$ cat config.mk
export PLATFORM = asap7
export DESIGN_NAME = fsm_seq_arb
export DESIGN_NICKNAME = d
export VERILOG_FILES = /design/src/rtl/fsm_seq_arb_pkg.sv /design/src/rtl/fsm_seq_arb_rr.sv /design/src/rtl/fsm_seq_arb.sv
export SDC_FILE = /design/constraint.sdc
export NUM_CORES = 1
export LEC_CHECK = 0
export ABC_CLOCK_PERIOD_IN_PS = 297
export BUFFER_PORTS_ARGS = -buffer_cell BUFx2_ASAP7_75t_R
export CORE_MARGIN = 0.75
export CORE_UTILIZATION = 45
export CORNER = BC
export DETAILED_ROUTE_END_ITERATION = 7
export GPL_TIMING_DRIVEN = 0
export HOLD_SLACK_MARGIN = 5.0
export PLACE_DENSITY = 0.67
export SLEW_MARGIN = 20
export SYNTH_ARGS = -nofsm -noshare
export SYNTH_HDL_FRONTEND = slang
export SYNTH_SLANG_ARGS = --single-unit
$ cat constraint.sdc
# times in ps, capacitances in fF
create_clock -name Clock -period 297 [get_ports Clock]
set_input_delay 29.7 -clock Clock [delete_from_list [all_inputs] [get_ports Clock]]
set_output_delay 29.7 -clock Clock [all_outputs]
set_load 3 [all_outputs]
$ cat src/rtl/fsm_seq_arb_pkg.sv
// Shared state encodings and parameter defaults for the sequencer arbiter.
package fsm_seq_arb_pkg;

  localparam int unsigned NREQ_DEF   = 4;
  localparam int unsigned HOLD_W_DEF = 4;
  localparam int unsigned TMO_DEF    = 15;

  typedef enum logic [7:0] {
    S_IDLE   = 8'b0000_0001,
    S_GRANT  = 8'b0000_0010,
    S_HI1    = 8'b0000_0100,
    S_LO1    = 8'b0000_1000,
    S_HI2    = 8'b0001_0000,
    S_LO2    = 8'b0010_0000,
    S_FINISH = 8'b0100_0000,
    S_ERR    = 8'b1000_0000
  } state_t;

endpackage

$ cat src/rtl/fsm_seq_arb_rr.sv
// Round-robin selector: first asserted request at or after ptr, one-hot.
module rr_arbiter
  import fsm_seq_arb_pkg::*;
#(
  parameter  int unsigned NREQ = NREQ_DEF,
  localparam int unsigned PW   = (NREQ > 1) ? $clog2(NREQ) : 1
) (
  input  logic [NREQ-1:0] req,
  input  logic [PW-1:0]   ptr,
  input  logic            en,
  output logic [NREQ-1:0] gnt_next
);

  logic          found;
  logic [PW-1:0] idx;

  always_comb begin
    gnt_next = '0;
    found    = 1'b0;
    idx      = '0;
    for (int unsigned i = 0; i < NREQ; i++) begin
      idx = PW'((32'(ptr) + i) % NREQ);
      if (en && !found && req[idx]) begin
        gnt_next[idx] = 1'b1;
        found         = 1'b1;
      end
    end
  end

endmodule

$ cat src/rtl/fsm_seq_arb.sv
// Arbitrates NREQ requesters onto one downstream A/K1/K2 sequencer and
// drives the A handshake (timed HI1/LO1, K-acknowledged HI2/LO2 with timeout).
module fsm_seq_arb
  import fsm_seq_arb_pkg::*;
#(
  parameter int unsigned NREQ   = NREQ_DEF,
  parameter int unsigned HOLD_W = HOLD_W_DEF,
  parameter int unsigned TMO    = TMO_DEF
) (
  input  logic              Clock,
  input  logic              Reset,
  input  logic [NREQ-1:0]   req,
  input  logic [HOLD_W-1:0] hold,
  input  logic              K1,
  input  logic              K2,
  output logic              A,
  output logic              fsm_rstn,
  output logic [NREQ-1:0]   gnt,
  output logic              busy,
  output logic              done,
  output logic              err
);

  localparam int unsigned PW = (NREQ > 1) ? $clog2(NREQ) : 1;
  localparam int unsigned TW = $clog2(TMO + 1);
  localparam int unsigned CW = (HOLD_W > TW) ? HOLD_W : TW;

  state_t            state_q, state_d;
  logic [CW-1:0]     cnt_q, cnt_d;
  logic [HOLD_W-1:0] h_q, h_d;
  logic [PW-1:0]     win_q, win_d, ptr_q, ptr_d, win_sel;
  logic [NREQ-1:0]   gnt_next, gnt_d;
  logic              a_d, busy_d, done_d, err_d, rstn_d;

  rr_arbiter #(.NREQ(NREQ)) u_arb (
    .req      (req),
    .ptr      (ptr_q),
    .en       (state_q == S_IDLE),
    .gnt_next (gnt_next)
  );

  always_comb begin
    win_sel = '0;
    for (int unsigned i = 0; i < NREQ; i++) begin
      if (gnt_next[i]) win_sel = PW'(i);
    end
  end

  // cnt_d defaults to zero so every state change restarts the phase counter.
  always_comb begin
    state_d = state_q;
    cnt_d   = '0;
    h_d     = h_q;
    win_d   = win_q;
    ptr_d   = ptr_q;
    case (state_q)
      S_IDLE: begin
        if (|gnt_next) begin
          state_d = S_GRANT;
          win_d   = win_sel;
        end
      end
      S_GRANT: begin
        h_d     = (hold == '0) ? HOLD_W'(1) : hold;
        state_d = S_HI1;
      end
      S_HI1: begin
        if (cnt_q == CW'(h_q) - CW'(1)) state_d = S_LO1;
        else                            cnt_d   = cnt_q + CW'(1);
      end
      S_LO1: begin
        if (cnt_q == CW'(h_q) - CW'(1)) state_d = S_HI2;
        else                            cnt_d   = cnt_q + CW'(1);
      end
      S_HI2: begin
        if (K2)                           state_d = S_LO2;
        else if (cnt_q == CW'(TMO - 1))   state_d = S_ERR;
        else                              cnt_d   = cnt_q + CW'(1);
      end
      S_LO2: begin
        if (K1)                           state_d = S_FINISH;
        else if (cnt_q == CW'(TMO - 1))   state_d = S_ERR;
        else                              cnt_d   = cnt_q + CW'(1);
      end
      S_FINISH, S_ERR: begin
        state_d = S_IDLE;
        ptr_d   = (win_q == PW'(NREQ - 1)) ? '0 : win_q + PW'(1);
      end
      default: state_d = S_IDLE;
    endcase
  end

  // Outputs are decoded from the next state so they register alongside it.
  always_comb begin
    a_d    = (state_d == S_HI1) || (state_d == S_HI2);
    busy_d = state_d inside {S_GRANT, S_HI1, S_LO1, S_HI2, S_LO2, S_FINISH};
    gnt_d  = busy_d ? (NREQ'(1) << win_d) : '0;
    done_d = (state_d == S_FINISH);
    err_d  = (state_d == S_ERR);
    rstn_d = !err_d;
  end

  always_ff @(posedge Clock or negedge Reset) begin
    if (!Reset) begin
      state_q  <= S_IDLE;
      cnt_q    <= '0;
      h_q      <= '0;
      win_q    <= '0;
      ptr_q    <= '0;
      A        <= 1'b0;
      gnt      <= '0;
      busy     <= 1'b0;
      done     <= 1'b0;
      err      <= 1'b0;
      fsm_rstn <= 1'b0;
    end else begin
      state_q  <= state_d;
      cnt_q    <= cnt_d;
      h_q      <= h_d;
      win_q    <= win_d;
      ptr_q    <= ptr_d;
      A        <= a_d;
      gnt      <= gnt_d;
      busy     <= busy_d;
      done     <= done_d;
      err      <= err_d;
      fsm_rstn <= rstn_d;
    end
  end

endmodule

== Word level (Yosys, flattened, before mapping) ==
Cells that the tools add are included.
Widths: inputs -> output; s select.

* Output and inout port bits: 9
* Word-level logic and storage cells: 111
* Bits in registers: 29

* Bitwise gates (word level): 3
* Multiplexer cells: 43
* Shift operators: 1
* $lt $le $gt $ge: 8
* Equality and inequality tests: 18
* Reduce and logical (&&, ||, !) cells: 21
* $add $sub $neg: 6

{| class="wikitable"
|+ Operators with widths
! cell !! count
|-
| $mux 8 || 6
|-
| $pmux 8 s6 || 1
|-
| $mux 4 || 10
|-
| $eq 8x2->1 const B || 2
|-
| $eq 8x3->1 const B || 2
|-
| $eq 8x4->1 const B || 2
|-
| $eq 8x5->1 const B || 2
|-
| $eq 8x6->1 const B || 2
|-
| $eq 8x7->1 const B || 2
|-
| $eq 8x8->1 const B || 2
|-
| $lt 2x3->1 const B || 4
|-
| $mux 1 || 12
|-
| $or 4x4->4 || 3
|-
| $pmux 4 s3 || 1
|-
| $logic_and 1x1->1 || 11
|-
| $mux 2 || 5
|-
| $bmux 1 s2 || 4
|-
| $demux 1 s2 || 4
|-
| $eq 8x1->1 const B || 1
|-
| $ge 2x1->1 const B || 4
|-
| $reduce_bool 6->1 || 1
|-
| $add 2x1->2 const B || 2
|-
| $add 2x2->2 const B || 2
|-
| $add 4x1->4 const B || 1
|-
| other kinds (10) || 14
|}

== Logic depth before layout (Yosys ltp) ==
Gate-level depths: netlist of run 1.

* Depth after elaboration: 23
* Gate-level depth with buffers: 9
* Gate-level depth less buffers: 8

== Modules after synthesis ==
Synthesis of run 1 repeated with hierarchy kept, for this count alone.

* Cells, all modules: 200
* Area, all modules: 26.958 sq um

{| class="wikitable"
|+ By module, submodules not included
! module !! cells an instance !! instances !! area each (sq um)
|-
| fsm_seq_arb || 151 || 1 || 22.001
|-
| rr_arbiter || 49 || 1 || 4.957
|}

== Worst setup path after synthesis of run 1 ==
OpenSTA, ideal clock, no wires.

* Kind: register to register
* Start: register, netlist name err
* End: register gnt[0]
* Library setup time: 14.8 ps
* Stages on the path, launching flop included: 10
* Clock period less this slack: 240.9 ps
* Data arrival time: 226.1 ps
* Path buffers: 2
* Setup slack: 56.1 ps
* Path through: DFFASRHQNx1 > AND4x1 > AND4x1 > OA21x2 > BUFx6f > AND4x1 > AO221x1 > OR3x1 > BUFx3 > OA211x2

{| class="wikitable"
|+ RTL lines
! element !! RTL line !! RTL
|-
| end signal: assignment || fsm_seq_arb.sv:123 || <nowiki>gnt <= gnt_d;</nowiki>
|-
| end: declaration || fsm_seq_arb.sv:18 || <nowiki>output logic [NREQ-1:0] gnt,</nowiki>
|}

==> results.yml, run 1 <==
critical_path:
  cp-end-kind: "flop"
  critPathLaunchType: "flop"
  worstPathRequired_ps: 322
  cpMostUsedCell: "AND4x1"
  path_buf_inv: 2
  criticalPathCategory: "flop to flop"
  path_delay_family: "compound AO/OA/AOI/OAI gates"
  reg2reg_slack_ps: 35
  cp_slowest_cell: "DFFASRHQNx1"
  arrival_ps: 287
  path_cells: "AND4x1 -> AND4x1 -> BUFx3 -> AND2x2 -> AO32x1 -> AOI211x1 -> OA22x2 -> INVx4 -> OA211x2"
  critPathMaxFanout: 10
  max_stage_delay_ps: 63
timing:
  period_minus_slack_ps: 261.8
  fin_ws_ps: 35.24
  finalSetupViolations: 0
  final_max_slew_viol_count: 0
  slew_headroom_pct: 73.15
  tns_ps: 0
  max_freq_mhz: 3820
  hold_violations: 0
  finalCritPeriodShare_pct: 88.13
  fin_skew_ps: 3.531
  worstMarginPinSlew_ps: 85.91
  rsz0062_at_grt: "no"
routing:
  wl_m4_um: 37
  final_antenna_net_count: 0
  routed_via_density: 6.349
  wl_per_cell_um: 1.472
  routed.top_layer: "M5"
  totalWireLength_um: 468
  vias: 2019
  m3RoutedLength_um: 234
  drc: 0
  drt_iter0_drc: 20
  wl_m2_um: 187
  drtPass1Iterations: 2
final_layout:
  area_growth_pct: 17.57
  final_cell_area_um2: 33.07
  antennaDiodeCount: 0
  final_nets: 273
  drive_above_1_share_pct: 36.15
synthesis:
  synthArstFlopShare_pct: 100.0
  ys_types: 37
  synth_common_cells: "INVx1 (29), DFFASRHQNx1 (27), AND3x1 (15)"
  synthTopCellsByArea: "DFFASRHQNx1 (36%), AND3x1 (4.7%), INVx1 (4.5%)"
  synth-seq-area-share_pct: 36.39
  postSynthAreaPerCell_um2: 0.1372
  syn-instance-count: 205
  synth.top_cell.area_share_pct: 36.39
  synthFlopType: "DFFASRHQNx1"
  ys_warn_count: 1
  synthesis.area_um2: 28.13
  synth_seq_cells: 27
  yosysMostFrequentCell: "INVx1"
  synth_top_cell_by_area: "DFFASRHQNx1"
clock_network:
  cts_buffers: 3
  cts_tree: "built"
  clkTransAtPathRegs_ps: 32
  cts.sinks: 27
  htreeDepth: 1
  insertion_delay_ps: 37
  post_cts.repair.setup_buffers: 0
  cts_max_path_buffers: 2
  cts_root_buffer: "BUFx2"
grt:
  grt_use_total_pct: 6.964
  grt_pass1_vias: 1931
  grt_pass1_wl_um: 813
  grt_max_degree: 28
  grt_overflow_total: 0
placed_design:
  hpwl_um: 367.8
  numPortBuffers: 20
  dpl_worst_slack_ps: 41.66
  placed_cell_area_um2: 32.41
  place_congestion: 0.5953
status:
  outcome: "finished clean"
power:
  power_density_nw_per_um2: 17010
  p_leak_uw: 0.01746
  ir_drop_mv: 4.644
floorplanning:
  fp.coreArea_um2: 61.73
  initial_utilization_pct: 45.56
  die_x_um: 9.405
  die-area_um2: 88.45
  io_pins: 21
  fp.dieH_um: 9.405
  rows: 29
min_path:
  hold_path.class: "primary input to asynchronous set/reset pin"
flow_run:
  maxCapViolCount: 0
-- logic make-up after synthesis --
kind of cell / count (synthesis) / synth area share [%]
XOR/XNOR: 12 / 6.843
flip-flops: 27 / 36.39
buffers and inverters: 40 / 8.294
AND/OR/NAND/NOR: 71 / 24.99
AO/OA/AOI/OAI: 54 / 23.33
other: 1 / 0.1555
-- report_power, final --
group	leakage [uW]	total, uW	switching (uW)	internal [uW]
sequential	0.00289	187	35.1	152
combinational	0.0144	317	153	164
clock	0.000174	58.2	40.1	18.2
total	0.0175	562	228	334
-- metrics by stage --
step	hold WS [ps]	utilization [%]	cells	total power, uW
4_1_cts	12.01	53.57	318	564.9
3_5_place_dp	45.48	52.50	309	506.4
2_1_floorplan	3.908	-	231	463.7
3_3_place_gp	45.47	52.50	309	505.1
6_report	10.03	53.57	318	562.4
5_1_grt	10.78	53.57	318	587.0
-- cell usage in the layout (no fill, tap or decap), types with 4 or more instances in the layout --
| master | n |
|---|---|
| XNOR2x2 | 5 |
| OR3x1 | 4 |
| AO21x1 | 14 |
| BUFx2 | 32 |
| AO32x1 | 5 |
| INVx1 | 29 |
| AND3x1 | 15 |
| AND2x2 | 9 |
| AOI211x1 | 4 |
| XOR2x2 | 7 |
| NAND2x1 | 10 |
| AND4x1 | 9 |
| NOR2x1 | 7 |
| OAI21x1 | 4 |
| DFFASRHQNx1 | 27 |
| OA21x2 | 8 |
| TIEHIx1 | 27 |
| OA211x2 | 9 |
| OR2x2 | 7 |
-- layout make-up --
class	instances	area, um2
plain buffers	9	0.9185
clock buffers	4	0.2916
fillers	341	28.66
inverters	31	1.414
multi-input cells	137	15.51
flip-flops and latches	27	10.24
well taps	58	1.691
tie cells	27	1.181
repair buffers	25	1.823
-- worst paths after layout --
| path | startpoint | cells past startpoint | end |
|---|---|---|---|
| max in group asynchronous | Reset | 2 | state_q[0]$_DFF_PN1_ |
| worst min-delay path | Reset | 2 | cnt_q[0]$_DFF_PN0_ |
| min in group Clock | hold[0] | 4 | h_q[0]$_DFFE_PN0P_ |
| worst max register to register | err$_DFF_PN0_ | 9 | gnt[3]$_DFF_PN0_ |
| worst max-delay path | err$_DFF_PN0_ | 9 | gnt[3]$_DFF_PN0_ |
| worst min register to register | h_q[0]$_DFFE_PN0P_ | 1 | h_q[0]$_DFFE_PN0P_ |
-- metal layers --
metal | track usage, % | vias up
M7 | 0 | -
M6 | 0 | 0
M5 | 0.9268 | 0
M4 | 2.099 | 16
M3 | 14.22 | 101
M2 | 16.44 | 1096
M1 | - | 806
-- state kept, by name (all words and copies together), names as in the netlist, 2 cells and up --
signal / flops
win_q: 2
gnt: 4
h_q: 4
ptr_q: 2
state_q: 7
cnt_q: 4
-- timing repair --
item / in CTS / in global routing
hold buffers: 5 / 0
resized for setup: 0 / 0
hold endpoints to repair: 30 / 0
(Power assumes the default switching activity.)
==> run 2: changes to the inputs <==
CTS_BUF_LIST = BUFx8_ASAP7_75t_R BUFx16f_ASAP7_75t_R   (was default)
==> results.yml, run 2 (synthesis results as in run 1) <==
status:
  outcome: "finished clean"
clock_network:
  post_cts.repair.setup_buffers: 0
  cts_max_path_buffers: 2
  clkTransAtPathRegs_ps: 14
  cts_root_buffer: "BUFx8"
  cts_buffers: 3
  ctsResizeCount: 0
  htreeDepth: 1
  insertion_delay_ps: 36
  cts.sinks: 27
  cts_tree: "built"
  cts_hold_buffers: 0
final_layout:
  antennaDiodeCount: 0
  largest_register_ff_count: 7
  area_growth_pct: 17.26
  n_fill_cell: 342
  final_cell_mix: "INVx1 (30), DFFASRHQNx1 (27), TIEHIx1 (27), BUFx2 (23), AND3x1 (15)"
  final_cell_area_um2: 32.98
  final_common_cell: "INVx1"
  multi_input_area_um2: 15.51
  final_util_pct: 53.42
  final_cells: 313
  final_nets: 268
  drive_above_1_share_pct: 34.51
  regMostFlops: "state_q"
  final-seq-area_um2: 10.24
min_path:
  hold_path.class: "primary input to asynchronous set/reset pin"
critical_path:
  cp-end-kind: "flop"
  critPathMaxFanout: 10
  max_stage_delay_ps: 59
  cpMostUsedCell: "AND4x1"
  path_cells: "AND4x1 -> AND4x1 -> BUFx3 -> AND2x2 -> AO32x1 -> AOI211x1 -> OA22x2 -> INVx4 -> OA211x2"
  critPathLaunchType: "flop"
  arrival_ps: 281
  criticalPathCategory: "flop to flop"
  cp_slowest_cell: "DFFASRHQNx1"
  worstPathRequired_ps: 318
timing:
  rsz0062_at_grt: "no"
  worstMarginPinSlew_ps: 85.93
  period_minus_slack_ps: 259.8
  holdWs_ps: 5.294
  tns_ps: 0
  finalSetupViolations: 0
  slew_headroom_pct: 73.15
  max_freq_mhz: 3849
  finalCritPeriodShare_pct: 87.49
  final_max_slew_viol_count: 0
  fin_skew_ps: 2.432
  hold_violations: 0
power:
  p_switching_uw: 228.9
  power_density_nw_per_um2: 17950
  pwr-share-seq_pct: 31.8
  p_leak_uw: 0.01754
  ir_drop_mv: 5.125
  p_comb_share_pct: 53.3
  p_int_uw: 363.0
  p_sw_share_pct: 38.68
  p_clk_share_pct: 14.9
grt:
  grt_use_total_pct: 6.915
  grt_pass1_wl_um: 804
  grt_max_degree: 28
  grt_overflow_total: 0
  grt_pass1_vias: 1902
routing:
  totalWireLength_um: 462
  drc: 0
  drtPass1Iterations: 4
  drt_iter0_drc: 29
  wl_per_cell_um: 1.476
  routed_via_density: 6.351
  vias: 1988
  final_antenna_net_count: 0
floorplanning:
  initial_utilization_pct: 45.56
  fp.dieH_um: 9.405
  io_pins: 21
  rows: 29
  die-area_um2: 88.45
  die_x_um: 9.405
  fp.coreArea_um2: 61.73
flow_run:
  maxCapViolCount: 0
placed_design:
  place_congestion: 0.5953
  numPortBuffers: 20
  hpwl_um: 367.8
  dp_cells: 309
  placed_cell_area_um2: 32.41
==> run 2: cell types whose count changed in the layout (fill, tap and decap cells not counted), sizes merged <==
cell / previous run / this run
BUF: 38 / 32
INV: 31 / 32
==> run 2: power groups by stage <==
stage / sequential, uW / combinational (uW) / clock [uW]
floorplan: 185 / 279 / 0
global placement: 191 / 314 / 0
global route: 191 / 333 / 92.9
finish: 188 / 315 / 88.4
detailed placement: 191 / 316 / 0
CTS: 188 / 316 / 89.9
==> run 2: metrics by stage <==
| step | setup WS [ps] | power [uW] |
|---|---|---|
| detailed placement | 41.66 | 506.4 |
| global route | 30.40 | 616.4 |
| floorplan | 56.14 | 463.7 |
| finish | 37.16 | 591.9 |
| global placement | 42.55 | 505.1 |
| CTS | 39.28 | 594.6 |
==> run 2: critical path, delay by kind of cell (launching register included) <==
| family | cells | cell delay (ps) |
|---|---|---|
| buffers and inverters | 2 | 29 |
| DFF | 1 | 59 |
| and+or+nand+nor | 3 | 73 |
| AOI/OAI and AO/OA | 4 | 81 |
==> run 2: path summary, 6_finish.rpt <==
path	to	slack, ps	from	cells after the start
setup / recovery	gnt[1]$_DFF_PN0_	37	err$_DFF_PN0_	9
hold / removal	cnt_q[0]$_DFF_PN0_	5	Reset	1
setup reg to reg	gnt[1]$_DFF_PN0_	37	err$_DFF_PN0_	9
hold reg to reg	h_q[0]$_DFFE_PN0P_	50	h_q[0]$_DFFE_PN0P_	1
max in group asynchronous	state_q[0]$_DFF_PN1_	249	Reset	1
min in group Clock	h_q[2]$_DFFE_PN0P_	6	hold[2]	2
==> run 2: area by class of cell <==
class	instances	area share [%]
inverters	31	4.288
repair buffers	20	4.421
tie cells	27	3.581
clock buffers	3	1.592
flip-flops and latches	27	31.03
multi-input cells	137	47.04
clock inverters	1	0.1326
plain buffers	9	2.785
well taps	58	5.128
==> run 2: per-layer routing <==
layer / wire length (um) / track usage [%] / up-vias
M3: 229 / 13.97 / 93
M2: 188 / 16.40 / 1083
M6: 0 / 0 / 0
M5: 9 / 1.220 / 0
M7: 0 / 0 / -
M1: - / - / 796
M4: 34 / 1.912 / 16
==> run 3: changes to the inputs <==
ABC_AREA = 1   (was default)
==> results.yml, run 3 <==
power:
  power_density_nw_per_um2: 17210
  p_switching_uw: 282.3
  ir_drop_mv: 4.497
  p_int_uw: 338.1
  pwr-share-seq_pct: 30.8
  p_clk_share_pct: 15.2
  p_leak_uw: 0.01905
  p_comb_share_pct: 54.0
  p_sw_share_pct: 45.50
clock_network:
  clkTransAtPathRegs_ps: 15
  cts_tree: "built"
  insertion_delay_ps: 36
  post_cts.repair.setup_buffers: 0
  ctsResizeCount: 0
  cts_buffers: 3
  htreeDepth: 1
  cts.sinks: 27
  cts_hold_buffers: 0
  cts_root_buffer: "BUFx8"
  cts_max_path_buffers: 2
synthesis:
  syn-instance-count: 252
  synth_common_cells: "INVx1 (45), NOR2x1 (41), NAND2x1 (38)"
  postSynthAreaPerCell_um2: 0.1234
  yosysMostFrequentCell: "INVx1"
  synthTopCellsByArea: "DFFASRHQNx1 (33%), NOR2x1 (12%), NAND2x1 (11%)"
  synthFlopType: "DFFASRHQNx1"
  synth.top_cell.area_share_pct: 32.93
  synthesis.area_um2: 31.09
  ys_types: 26
  synthArstFlopShare_pct: 100.0
  synth-seq-area-share_pct: 32.93
  synth_seq_cells: 27
  ys_warn_count: 1
  synth_top_cell_by_area: "DFFASRHQNx1"
timing:
  worstMarginPinSlew_ps: 91.59
  max_freq_mhz: 3702
  fin_skew_ps: 1.924
  tns_ps: 0
  rsz0062_at_grt: "no"
  hold_violations: 0
  fin_ws_ps: 26.88
  finalCritPeriodShare_pct: 90.95
  finalSetupViolations: 0
  period_minus_slack_ps: 270.1
  final_max_slew_viol_count: 0
  slew_headroom_pct: 71.38
final_layout:
  final-seq-area_um2: 10.24
  regMostFlops: "state_q"
  n_fill_cell: 428
  drive_above_1_share_pct: 17.55
  largest_register_ff_count: 7
  antennaDiodeCount: 0
  multi_input_area_um2: 18.30
  final_cell_mix: "INVx1 (45), NOR2x1 (41), NAND2x1 (38), DFFASRHQNx1 (27), TIEHIx1 (27)"
  area_growth_pct: 15.95
  final_nets: 315
  final_common_cell: "INVx1"
routing:
  drtPass1Iterations: 2
  final_antenna_net_count: 0
  wl_m4_um: 20
  totalWireLength_um: 481
  vias: 2077
  wl_m2_um: 183
  drc: 0
  wl_per_cell_um: 1.329
  routed_via_density: 5.738
  m3RoutedLength_um: 264
  drt_iter0_drc: 38
critical_path:
  cp-end-kind: "flop"
  reg2reg_slack_ps: 27
  critPathMaxFanout: 10
  critPathLaunchType: "flop"
  arrival_ps: 292
  criticalPathCategory: "flop to flop"
  worstPathRequired_ps: 319
floorplanning:
  fp.coreArea_um2: 66.92
  io_pins: 21
  die_x_um: 9.811
  rows: 30
  initial_utilization_pct: 46.45
  fp.dieH_um: 9.811
  die-area_um2: 96.26
placed_design:
  numPortBuffers: 20
  hpwl_um: 400.1
  place_congestion: 0.5366
  dpl_worst_slack_ps: 27.92
grt:
  grt_pass1_vias: 1994
  grt_max_degree: 28
  grt_use_total_pct: 6.493
  grt_overflow_total: 0
  grt_pass1_wl_um: 837
flow_run:
  maxCapViolCount: 0
min_path:
  hold_path.class: "primary input to asynchronous set/reset pin"
status:
  outcome: "finished clean"
run 3: cell type report:
type,count,area share (%)
Multi-Input combinational cell,173,50.77
Sequential cell,27,28.40
Inverter,48,5.947
Tap cell,60,4.854
Timing Repair Buffer,20,4.045
Tie cell,27,3.277
Clock buffer,3,1.456
Buffer,3,1.011
Clock inverter,1,0.2427
run 3: path summary, 6_finish.rpt:
kind / start / to / depth (start not counted)
max in group asynchronous: Reset / state_q[0]$_DFF_PN1_ / 1
worst max-delay path: ptr_q[0]$_DFFE_PN0P_ / gnt[0]$_DFF_PN0_ / 12
min in group Clock: hold[3] / h_q[3]$_DFFE_PN0P_ / 2
worst max register to register: ptr_q[0]$_DFFE_PN0P_ / gnt[0]$_DFF_PN0_ / 12
worst min-delay path: Reset / gnt[3]$_DFF_PN0_ / 1
worst min register to register: win_q[1]$_DFF_PN0_ / win_q[1]$_DFF_PN0_ / 1
run 3: cell families (layout without fill, tap and decap cells):
kind of cell	count (synthesis)	after routing	share of synthesized area, %
DFF	27	27	32.93
and+or+nand+nor	131	131	43.06
xor gates and xnor gates	7	7	3.612
other	1	27	0.1407
buffers and inverters	51	75	8.068
AOI/OAI and AO/OA	35	35	12.20
run 3: per-layer routing:
layer / track usage, % / vias to the layer above / part of all wire [%]
M4: 1.090 / 19 / 4.2
M5: 1.621 / 0 / 2.7
M2: 13.55 / 1135 / 38
M3: 14.77 / 65 / 55
M6: 0 / 0 / 0
M1: - / 858 / -
M7: 0 / - / 0
run 3: through the flow:
step	util (%)	power [uW]	cell area [um2]	hold slack, ps	cells
global route	53.86	645.0	36.04	7.265	362
detailed placement	52.94	530.0	35.43	46.09	358
CTS	53.86	624.2	36.04	7.073	362
floorplan	-	483.7	32.22	3.908	278
finish	53.86	620.4	36.04	5.759	362
global placement	52.94	526.6	35.43	45.64	358
run 3: critical path, cell delays in order, from the launching register on:
cell and delay [ps]:
DFFASRHQNx1 53, BUFx6f 23, XOR2x2 34, INVx2 9, NAND2x1 11, NAND2x1 8
NOR2x1 21, AOI21x1 15, NAND2x1 14, NOR2x1 12, NAND2x2 15, NOR3x1 26
NOR3x1 12
run 3: power groups by stage:
stage               sequential (uW)  combinational [uW]  clock, uW
finish                          191                 335       94.4
global route                    194                 353       98.6
CTS                             192                 337       95.2
detailed placement              194                 336          0
global placement                194                 333          0
floorplan                       189                 295          0
